[config.mk]
export PLATFORM = ihp-sg13g2
export DESIGN_NAME = lane_rr_scheduler
export DESIGN_NICKNAME = d
export VERILOG_FILES = /design/src/rtl/lane_rr_scheduler.sv
export SDC_FILE = /design/constraint.sdc
export NUM_CORES = 1
export LEC_CHECK = 0
export ABC_AREA = 1
export BUFFER_PORTS_ARGS = -buffer_cell sg13g2_buf_2
export CAP_MARGIN = 40
export CORE_MARGIN = 20
export CORE_UTILIZATION = 44
export CTS_CLUSTER_DIAMETER = 80
export DETAILED_ROUTE_END_ITERATION = 12
export PLACE_DENSITY = 0.75
export SETUP_SLACK_MARGIN = 0.05
export SKIP_CTS_REPAIR_TIMING = 1
export SYNTH_ARGS = -nofsm -noshare
export SYNTH_HDL_FRONTEND = slang
export SYNTH_SLANG_ARGS = --single-unit
[constraint.sdc]
create_clock -name clk_4f -period 1.15 [get_ports clk_4f]
set_input_delay 0.115 -clock clk_4f [delete_from_list [all_inputs] [get_ports clk_4f]]
set_output_delay 0.115 -clock clk_4f [all_outputs]
set_load 0.01 [all_outputs]
[src/rtl/lane_rr_scheduler.sv]
// Round-robin scheduler: NREQ 32-bit requesters share one byte lane, MSB byte first, 4 slots per word.
// Define LANE_PARITY_EN to add a registered even-parity output (parity_out) alongside data_out.
module lane_rr_scheduler #(
  parameter int NREQ  = 4,
  parameter int SRC_W = 2
) (
  input  logic               clk_4f,
  input  logic               reset,
  input  logic [NREQ-1:0]    req_valid,
  input  logic [32*NREQ-1:0] req_data,
  output logic [NREQ-1:0]    req_ready,
  output logic [7:0]         data_out,
  output logic               valid_out,
  output logic [1:0]         byte_idx,
  output logic [SRC_W-1:0]   src_id,
`ifdef LANE_PARITY_EN
  output logic               parity_out,
`endif
  output logic               frame_start
);

  typedef enum logic {IDLE = 1'b0, SEND = 1'b1} state_t;

  state_t           r_state, w_state_nxt;
  logic [31:0]      r_word;
  logic [SRC_W-1:0] r_last_grant, r_src;
  logic [7:0]       r_data;
  logic [1:0]       r_idx;
  logic             r_valid, r_fs;

  logic             w_load, w_any, w_xfer, w_hi_any, w_lo_any;
  logic [SRC_W-1:0] w_hi, w_lo, w_winner;
  logic [31:0]      w_win_word;
  logic [7:0]       w_data_nxt;
  logic [1:0]       w_idx_nxt;
  logic             w_valid_nxt, w_fs_nxt;

  assign w_load = (r_state == IDLE) || (r_idx == 2'd3);
  assign w_xfer = w_load && w_any && !reset;

  // Round-robin: lowest valid index above last_grant wins, else wrap to lowest valid index overall.
  // NOTE: combinational blocks use blocking '=' and assign every output a default first, so no latches appear.
  always_comb begin
    w_hi_any   = 1'b0;
    w_lo_any   = 1'b0;
    w_hi       = '0;
    w_lo       = '0;
    w_win_word = '0;
    for (int j = NREQ - 1; j >= 0; j--) begin
      if (req_valid[j]) begin
        if (j > int'(r_last_grant)) begin
          w_hi_any = 1'b1;
          w_hi     = SRC_W'(j);
        end else begin
          w_lo_any = 1'b1;
          w_lo     = SRC_W'(j);
        end
      end
    end
    w_any    = w_hi_any || w_lo_any;
    w_winner = w_hi_any ? w_hi : w_lo;
    for (int j = 0; j < NREQ; j++) begin
      if (SRC_W'(j) == w_winner) w_win_word = req_data[32*j +: 32];
    end
  end

  // NOTE: sequential state uses non-blocking '<=' so all registers update from pre-edge values.
  always_ff @(posedge clk_4f) begin
    if (reset) r_state <= IDLE;
    else       r_state <= w_state_nxt;
  end

  always_comb begin
    w_state_nxt = r_state;
    case (r_state)
      IDLE:    if (w_xfer) w_state_nxt = SEND;
      SEND:    if (r_idx == 2'd3 && !w_xfer) w_state_nxt = IDLE;
      default: w_state_nxt = IDLE;
    endcase
  end

  always_comb begin
    req_ready = '0;
    for (int j = 0; j < NREQ; j++) begin
      req_ready[j] = w_xfer && (SRC_W'(j) == w_winner);
    end
  end

  always_comb begin
    w_data_nxt  = r_data;
    w_idx_nxt   = r_idx;
    w_valid_nxt = r_valid;
    w_fs_nxt    = r_fs;
    if (w_xfer) begin
      w_data_nxt  = w_win_word[31:24];
      w_idx_nxt   = 2'd0;
      w_valid_nxt = 1'b1;
      w_fs_nxt    = 1'b1;
    end else if (r_state == SEND && r_idx != 2'd3) begin
      w_idx_nxt = r_idx + 2'd1;
      w_fs_nxt  = 1'b0;
      case (r_idx)
        2'd0:    w_data_nxt = r_word[23:16];
        2'd1:    w_data_nxt = r_word[15:8];
        default: w_data_nxt = r_word[7:0];
      endcase
    end else if (r_state == SEND) begin
      w_data_nxt  = 8'h00;
      w_idx_nxt   = 2'd0;
      w_valid_nxt = 1'b0;
      w_fs_nxt    = 1'b0;
    end
  end

  always_ff @(posedge clk_4f) begin
    if (reset) begin
      r_data       <= 8'h00;
      r_idx        <= 2'd0;
      r_valid      <= 1'b0;
      r_fs         <= 1'b0;
      r_src        <= '0;
      r_last_grant <= SRC_W'(NREQ - 1);
    end else begin
      r_data  <= w_data_nxt;
      r_idx   <= w_idx_nxt;
      r_valid <= w_valid_nxt;
      r_fs    <= w_fs_nxt;
      if (w_xfer) begin
        r_src        <= w_winner;
        r_last_grant <= w_winner;
      end
    end
  end

  // NOTE: the latched word is pure datapath and is only read after a load, so it carries no reset.
  always_ff @(posedge clk_4f) begin
    if (w_xfer) r_word <= w_win_word;
  end

`ifdef LANE_PARITY_EN
  logic r_parity;
  always_ff @(posedge clk_4f) begin
    if (reset) r_parity <= 1'b0;
    else       r_parity <= ^w_data_nxt;
  end
  assign parity_out = r_parity;
`endif

  assign data_out    = r_data;
  assign valid_out   = r_valid;
  assign byte_idx    = r_idx;
  assign src_id      = r_src;
  assign frame_start = r_fs;

endmodule

==> results of run 1 <==
[Yosys cell counts, types with 2 or more instances]
cell,instances
nand2_2,10
nor2b_1,48
nand2_1,34
and3_1,3
a21oi_1,27
nor2b_2,19
buf_4,5
buf_8,5
buf_1,9
nor2_2,8
nand4_1,8
nand3_1,22
inv_2,5
nor3_1,23
o21ai_1,19
nor2_1,46
a22oi_1,24
buf_2,2
inv_1,61
dfrbpq_1,41
nor4_2,9
[state kept, by name, indices dropped and copies added (netlist names)]
register      count
valid_out         1
src_id            2
frame_start       1
r_state           1
r_word           24
data_out          8
r_last_grant      2
byte_idx          2
[placed cells by master (no fill, tap or decap)]
cell	Yosys	layout
dfrbpq_1	41	38
nor4_1	1	1
and3_1	3	3
buf_1	9	61
nor3_1	23	12
a22oi_1	24	24
nor2b_2	19	31
inv_1	61	66
buf_8	5	19
nor2_2	8	20
buf_4	5	15
buf_16	0	3
nor3_2	0	11
nand2_1	34	28
a21o_1	1	1
buf_2	2	173
nand2b_1	1	1
a21oi_2	0	10
o21ai_1	19	19
a21oi_1	27	17
nand3b_1	1	1
tiehi	1	41
dfrbpq_2	0	3
nand4_1	8	8
nand3_1	22	22
nor2b_1	48	36
nor2_1	46	34
inv_2	5	6
inv_4	1	2
nor4_2	9	9
nand2_2	10	16
[layout make-up]
class,instances,area share (%)
Multi-Input combinational cell,304,36.2
Clock inverter,7,0.438
Clock buffer,9,1.50
Timing Repair Buffer,262,30.8
Tie cell,41,3.42
Inverter,67,4.44
Sequential cell,41,23.1
[power groups by stage]
| stage | Clock [mW] | Sequential, mW | Combinational (mW) |
|---|---|---|---|
| 3_3_place_gp | 0 | 2.46 | 1.33 |
| 3_5_place_dp | 0 | 2.47 | 1.37 |
| 6_report | 0.657 | 2.45 | 1.69 |
| 2_1_floorplan | 0 | 2.42 | 0.800 |
| 5_1_grt | 0.726 | 2.47 | 1.84 |
| 4_1_cts | 0.669 | 2.45 | 1.37 |
[logic make-up after synthesis]
logic type,count (synthesis),synth area share [%]
AOI/OAI and AO/OA,71,12.4
buffers and inverters,88,11.7
DFF,41,36.0
other,1,0.130
and+or+nand+nor,233,39.7
[path summary, 6_finish.rpt]
| check | startpoint | endpoint | slack (ps) | cells after the start |
|---|---|---|---|---|
| setup / recovery | r_last_grant[1] | req_ready[1] | -290 | 11 |
| setup reg to reg | r_last_grant[1] | r_word[10] | -240 | 13 |
| hold / removal | reset | data_out[0] | 60 | 2 |
| hold reg to reg | src_id[1] | src_id[1] | 290 | 2 |
[worst register-to-register path, stage by stage, from the launching register on]
cell,delay [ps]
dfrbpq_2,220
nand2_2,70
nand2_2,40
nand3b_1,120
nand3_1,90
buf_4,120
buf_8,70
nand2_2,70
buf_8,100
buf_16,70
buf_2,100
nor2b_2,60
a21oi_1,40
a22oi_1,80
[per-layer routing]
| layer | track usage [%] | share of wire (%) | up-vias |
|---|---|---|---|
| Metal5 | 0 | 0 | - |
| Metal4 | 0.235 | 4.9 | 0 |
| Metal3 | 12.7 | 37 | 144 |
| Metal2 | 26.1 | 59 | 1635 |
| Metal1 | - | - | 1994 |
[per-stage QoR]
stage,cells,hold slack [ps],worst slack (ps)
floorplan,474,257,-9.97
global placement,687,278,-134
detailed placement,687,282,-150
CTS,703,48.1,-338
global route,731,46.6,-390
finish,731,61.5,-285
==> impl_metrics.csv, run 1 <==
group,metric,value,unit
outcome,status,"finished, violations left",
outcome,violations,"negative setup slack",
sta,max_slew_margin,93.2,%
clocking,htree_levels,3,
floorplan,die_x,153,µm
critical_path,critical_path_class,"flip-flop to output pin",
placement,placed_cell_area,7820,µm²
pwr,total_power,4.80,mW
final_layout,final.fill_count,627,
final_layout,drive_gt1_share,43.5,%
clocking,clock_latency,230,ps
clocking,clockBufferDepth,2,
final_layout,multi_input_area,3150,µm²
global_route,grt_overflow,0,
clocking,cts_made_buffers,9,
clocking,path_clk_slew,40,ps
synthesis,yosysTopAreaCell,"dfrbpq_1",
critical_path,critPathTopFamily,"buffers and inverters",
sta,setup_violations,36,
sta,hold_viol,0,
sta,slew_violations,0,
synthesis,ys_ff_latch,41,
drt,drcViolationCount,0,
critical_path,crit_fanout,5,
placement,dp_hpwl,13900,µm
placement,port-buffer-count,151,
pwr,p_leak,290,nW
global_route,grt_max_degree,9,
synthesis,ys_types,27,
critical_path,required,1030,ps
critical_path,crit_chain,"nand2_2 > nand2_2 > nand3b_1 > nand3_1 > buf_4 > buf_8 > nand2_2 > buf_8 > buf_16 > nor2_2 > buf_2",
sta,drv_fanout,0,
drt,vias,3773,
final_layout,fin_nets,860,
sta,setup_slack,-285,ps
synthesis,yosys_most_used_dff,"dfrbpq_1",
drt,routed_wirelength,17400,µm
final_layout,seq_area,2010,µm²
floorplan,die-area,23300,µm²
final_layout,diodes,0,
drt,first_iter_violations,250,
sta,finalSetupTns,-6690,ps
global_route,grt_pass1_vias,3720,
synthesis,synthCells,434,
floorplan,die_y,153,µm
global_route,antenna_found_initial,0,
drt,ant_nets,0,
synthesis,synth_area_leaders,"dfrbpq_1 36%, nor2b_1 7.8%, nor2_1 6.0%, inv_1 6.0%, a22oi_1 4.7%",
sta,rsz0062_at_grt,"yes",
clocking,cts_tree,"built",
synthesis,syn_avg_cell_area,12.8,µm²
critical_path,cp_slowest_cell,"dfrbpq_2",
drt,drt-metal2-wl,10200,µm
floorplan,rows,29,
pwr,switchingPower,1.29,mW
sta,fmax,0.697,GHz
flow_run,cap_viol_max_count,0,
pwr,power.share.switching,26.9,%
synthesis,yosysSeqAreaShare,36.0,%
pwr,power_frac_comb,35.3,%
placement,gp_congestion,0.569,
pwr,max-vdd-ir-drop,0.00810,V
global_route,grt.total_usage,9.35,%
final_layout,fin_area,8700,µm²
sta,clock-skew-final,9.00,ps
global_route,grt_pass1_wl,24800,µm
floorplan,ios,152,
floorplan,initial_core_util,45.3,%
floorplan,coreArea,12300,µm²
critical_path,path_buf_inv,5,
drt,dr.pass1.iters,4,
floorplan,n_tap_cell,0,
critical_path,worstSetupEndpointType,"output pin",
synthesis,synth_top_area_share,36.0,%
pwr,p_clk_share,13.7,%
final_layout,fin_util,70.7,%
pwr,seq_power_share,51.0,%
clocking,cts_root_buf,"buf_4",
final_layout,syn_to_final_growth,56.0,%
hold_path,hold_class,"input pin to flip-flop",
synthesis,syn_area,5580,µm²
drt,metal4_length,855,µm
pwr,p_int,3.50,mW
critical_path,crit_path_start_kind,"flip-flop",
sta,worstMarginPinSlew,171,ps
clocking,cts_sinks,41,
synthesis,yosysWarnings,1,
sta,min_period,1440,ps
sta,fin_crit_sh,125,%
critical_path,cpPeakStageDelay,220,ps
drt,vias_per_cell,5.16,
drt,wl_metal3,6350,µm
drt,wire_per_inst,23.8,µm
critical_path,crit_top_cell,"nand2_2",
pwr,powerDensity,551,nW/µm²
critical_path,cp.arrival,1320,ps
(Power assumes the default switching activity.)
==> run 2, diff against run 1 <==
CORE_ASPECT_RATIO = 0.75   (was default)
==> run 2 against run 1 <==
The flow still finishes with violations (negative setup slack). Sequential share of layout area rose by 0.42 points. Die area is 0.40% higher. Final cell count is 2.2% lower. Sequential cell count stayed put. Clock power fell by 0.6%.
==> impl_metrics.csv, run 2 (same netlist as run 1, synthesis figures left out) <==
group,metric,value,unit
clocking,cts_sinks,41,
sta,max_slew_margin,85.3,%
global_route,antenna_found_initial,0,
placement,port-buffer-count,151,
sta,clock-skew-final,7.91,ps
sta,setup_violations,36,
critical_path,critical_path_class,"flip-flop to output pin",
pwr,p_leak,294,nW
drt,drcViolationCount,0,
sta,fmax,0.691,GHz
critical_path,cp.arrival,1330,ps
final_layout,largest_reg_flops,24,
placement,dp_hpwl,14100,µm
final_layout,fin_nets,844,
drt,first_iter_violations,237,
final_layout,drive_gt1_share,42.4,%
outcome,status,"finished, violations left",
floorplan,coreArea,12200,µm²
clocking,path_clk_slew,50,ps
final_layout,fin_util,69.7,%
sta,rsz0062_at_grt,"yes",
sta,slew_violations,0,
pwr,power.share.switching,26.6,%
floorplan,die_y,137,µm
pwr,powerDensity,552,nW/µm²
global_route,grt_pass1_wl,24900,µm
drt,wire_per_inst,24.2,µm
final_layout,diodes,0,
floorplan,die_x,170,µm
clocking,cts_tree,"built",
hold_path,hold_class,"input pin to flip-flop",
global_route,grt_overflow,0,
global_route,grt_pass1_vias,3669,
sta,fin_crit_sh,126,%
clocking,cts_made_buffers,9,
sta,hold_viol,0,
pwr,max-vdd-ir-drop,0.0120,V
pwr,switchingPower,1.25,mW
final_layout,final.fill_count,621,
clocking,clock_latency,230,ps
final_layout,multi_input_area,3080,µm²
critical_path,required,1030,ps
flow_run,cap_viol_max_count,0,
drt,vias_per_cell,5.21,
pwr,seq_power_share,51.8,%
outcome,violations,"negative setup slack",
sta,finalSetupTns,-8750,ps
floorplan,rows,25,
floorplan,initial_core_util,45.5,%
critical_path,crit_fanout,4,
final_layout,final_cell_mix,"172 x buf_2, 66 x inv_1, 46 x buf_1",
drt,vias,3722,
global_route,grt_max_degree,9,
critical_path,crit_path_start_kind,"flip-flop",
clocking,clockBufferDepth,2,
floorplan,die-area,23400,µm²
drt,routed_wirelength,17300,µm
clocking,htree_levels,3,
critical_path,worstSetupEndpointType,"output pin",
placement,gp_congestion,0.593,
floorplan,n_tap_cell,0,
drt,dr.pass1.iters,4,
floorplan,ios,152,
drt,ant_nets,0,
pwr,p_clk_share,13.9,%
pwr,power_frac_comb,34.4,%
final_layout,layout_commonest_cell,"buf_2",
pwr,p_int,3.46,mW
sta,setup_slack,-296,ps
sta,drv_fanout,0,
final_layout,syn_to_final_growth,53.1,%
final_layout,max_flop_register,"r_word",
global_route,grt.total_usage,9.41,%
clocking,cts_root_buf,"buf_4",
sta,worstMarginPinSlew,368,ps
final_layout,seq_area,2010,µm²
sta,min_period,1450,ps
run 2: per-layer routing:
layer,routed length (µm),vias up,part of all wire (%),global-route usage (%)
Metal3,7250,145,42,14.8
Metal2,9300,1614,54,23.7
Metal1,-,1963,-,-
Metal5,0,-,0,0
Metal4,761,0,4.4,0.193
run 2: path summary, 6_finish.rpt:
path / startpoint / end / slack [ps] / cells past startpoint
worst min-delay path: req_data[10] / r_word[10] / 110 / 3
worst max register to register: r_last_grant[0] / r_word[15] / -290 / 12
worst min register to register: src_id[0] / src_id[0] / 300 / 2
worst max-delay path: r_last_grant[0] / req_ready[2] / -300 / 11
run 2: worst max-delay path: stages, from the launching register on:
cell and delay [ps]:
dfrbpq_2 200, nand2_2 50, nand2_2 50, nand3b_1 70
nand3_1 170, buf_4 130, inv_4 30, nand2_2 80
buf_8 100, buf_16 70, nor2_2 50, buf_2 100
run 2: metrics by stage:
| stage | total power [mW] | instances | hold slack, ps | worst slack [ps] | cell area, µm² |
|---|---|---|---|---|---|
| 4_1_cts | 4.49 | 698 | 85.1 | -451 | 7960 |
| 3_3_place_gp | 3.79 | 682 | 279 | -157 | 7790 |
| 3_5_place_dp | 3.84 | 682 | 283 | -233 | 7790 |
| 2_1_floorplan | 3.23 | 474 | 257 | -9.97 | 5890 |
| 5_1_grt | 4.93 | 715 | 86.3 | -389 | 8540 |
| 6_report | 4.71 | 715 | 108 | -296 | 8540 |
run 2: final cells by class:
type,instances,area share [%]
Clock inverter,7,0.446
Clock buffer,9,1.53
Timing Repair Buffer,246,30.5
Sequential cell,41,23.6
Inverter,67,4.48
Multi-Input combinational cell,304,36.0
Tie cell,41,3.48
run 2: power groups by stage:
stage          Sequential, mW  Combinational [mW]  Clock [mW]
2_1_floorplan            2.42               0.800           0
3_3_place_gp             2.46                1.34           0
3_5_place_dp             2.47                1.37           0
4_1_cts                  2.44                1.38       0.666
5_1_grt                  2.46                1.76       0.713
6_report                 2.44                1.62       0.653
==> run 3, diff against run 2 <==
--- a/constraint.sdc
+++ b/constraint.sdc
@@ -3,2 +3,2 @@
 set_output_delay 0.115 -clock clk_4f [all_outputs]
-set_load 0.01 [all_outputs]
+set_load 0.05 [all_outputs]
==> run 3 against run 2 <==
The flow still finishes with violations (negative setup slack). Final cell count increased by 0.56%. Sequential power hardly changed. Final area increased by 3.9%. Via count about the same. Total power up 6.2%. Critical path depth is 2 higher. Clock power is essentially flat. Routed wire length increased by 2.1%. Clock skew decreased by 1.5 ps. Critical path type unchanged. Critical endpoint is now req_ready[3]. Core utilization up 2.7 points.
==> impl_metrics.csv, run 3 (same netlist as run 1, synthesis figures left out) <==
group,metric,value,unit
global_route,grt_max_degree,9,
critical_path,crit_fanout,4,
pwr,p_int,3.59,mW
placement,port-buffer-count,151,
drt,drcViolationCount,0,
sta,hold_slack,60.4,ps
outcome,status,"finished, violations left",
sta,drv_fanout,0,
global_route,grt_overflow,0,
clocking,cts_root_buf,"buf_4",
global_route,grt_pass1_vias,3779,
critical_path,required,1030,ps
global_route,grt.total_usage,9.57,%
hold_path,hold_class,"input pin to flip-flop",
sta,max_slew_margin,87.9,%
pwr,p_leak,287,nW
final_layout,max_flop_register,"r_word",
critical_path,crit_path_start_kind,"flip-flop",
pwr,switchingPower,1.42,mW
clocking,path_clk_slew,50,ps
drt,first_iter_violations,221,
global_route,grtUsagemetal2,23.8,%
clocking,cts_sinks,41,
pwr,power.share.switching,28.3,%
drt,vias,3724,
critical_path,cp_slowest_cell,"dfrbpq_2",
final_layout,diodes,0,
critical_path,cp.arrival,1270,ps
final_layout,drive_gt1_share,43.5,%
floorplan,initial_core_util,45.5,%
global_route,use_metal4,0,%
drt,ant_nets,0,
critical_path,crit_chain,"nand2_2 > inv_2 > nand2_2 > nand2_2 > nand2_2 > nand2_2 > nand2_2 > buf_8 > buf_8 > buf_8 > buf_1 > nor2_2 > buf_8",
critical_path,worstSetupEndpointType,"output pin",
global_route,grt-busiest-layer,"Metal2",
drt,dr.pass1.iters,4,
final_layout,multi_input_area,3140,µm²
sta,fin_crit_sh,120,%
floorplan,coreArea,12200,µm²
flow_run,cap_viol_max_count,0,
pwr,total_power,5.01,mW
final_layout,layoutNonFillerInstCount,719,
global_route,antenna_found_initial,0,
sta,setup_slack,-231,ps
sta,clock-skew-final,6.42,ps
global_route,use_metal3,15.4,%
global_route,grt_pass1_wl,25500,µm
sta,rsz0062_at_grt,"yes",
placement,gp_congestion,0.579,
clocking,clock_latency,220,ps
sta,setup_violations,36,
placement,placed_cells,685,
clocking,cts_made_buffers,9,
pwr,seq_power_share,49.0,%
final_layout,seq_area,2020,µm²
floorplan,die-area,23400,µm²
sta,fmax,0.724,GHz
critical_path,critical_path_class,"flip-flop to output pin",
clocking,cts_tree,"built",
placement,dp_hpwl,14500,µm
drt,routed_wirelength,17700,µm
final_layout,largest_reg_flops,24,
pwr,powerDensity,564,nW/µm²
sta,min_period,1380,ps
outcome,violations,"negative setup slack",
floorplan,ios,152,
final_layout,layout_commonest_cell,"buf_2",
final_layout,final_cell_mix,"161 x buf_2, 68 x inv_1, 44 x nor2b_1, 44 x buf_1, 41 x tiehi",
sta,slew_violations,0,
drt,wire_per_inst,24.6,µm
critical_path,cpPeakStageDelay,200,ps
floorplan,die_x,170,µm
floorplan,n_tap_cell,0,
clocking,clockBufferDepth,2,
critical_path,reg2reg_slack,-210,ps
final_layout,syn_to_final_growth,59.1,%
floorplan,die_y,137,µm
pwr,power_frac_comb,37.9,%
final_layout,final.fill_count,582,
sta,worstMarginPinSlew,303,ps
sta,hold_viol,0,
critical_path,crit_top_cell,"nand2_2",
pwr,p_clk_share,13.1,%
pwr,max-vdd-ir-drop,0.00769,V
clocking,htree_levels,3,
drt,vias_per_cell,5.18,
floorplan,rows,25,
final_layout,fin_nets,848,
==> run 3: final timing paths <==
path / from / endpoint / cells past startpoint
min reg2reg: src_id[1] / src_id[1] / 2
min: reset / data_out[0] / 2
max reg2reg: r_last_grant[1] / data_out[2] / 16
max: r_last_grant[1] / req_ready[3] / 13
==> run 3: power groups by stage <==
stage | clock [mW] | sequential (mW) | combinational, mW
floorplan | 0 | 2.52 | 0.815
global placement | 0 | 2.46 | 1.50
detailed placement | 0 | 2.47 | 1.55
CTS | 0.664 | 2.45 | 1.56
global route | 0.715 | 2.47 | 2.03
finish | 0.655 | 2.45 | 1.90
==> run 3: area by class of cell <==
type	instances	share of cell area, %
inverter	67	4.32
clock inverter	7	0.430
clock buffer	9	1.47
tie	41	3.35
multi-input combinational	304	35.4
timing repair buffer	250	32.3
sequential	41	22.7
==> run 3: worst max-delay path: cells and delay by family, from the launching register on <==
kind                   cells  cell delay [ps]
DFF                        1              200
and+or+nand+nor            7              400
buffers and inverters      6              430
==> run 3: through the flow <==
stage / util (%) / TNS, ps / instance area [µm²] / setup WS (ps)
floorplan: - / -110 / 5900 / -40.9
global placement: 65.0 / -2590 / 7960 / -118
detailed placement: 65.1 / -4860 / 7980 / -265
CTS: 66.5 / -5540 / 8140 / -344
global route: 72.4 / -8610 / 8870 / -338
finish: 72.4 / -5170 / 8870 / -231
==> run 3: layer usage <==
layer,vias to the layer above,routed length [µm]
Metal1,1968,-
Metal2,1655,9670
Metal3,101,7510
Metal4,0,487
Metal5,-,0
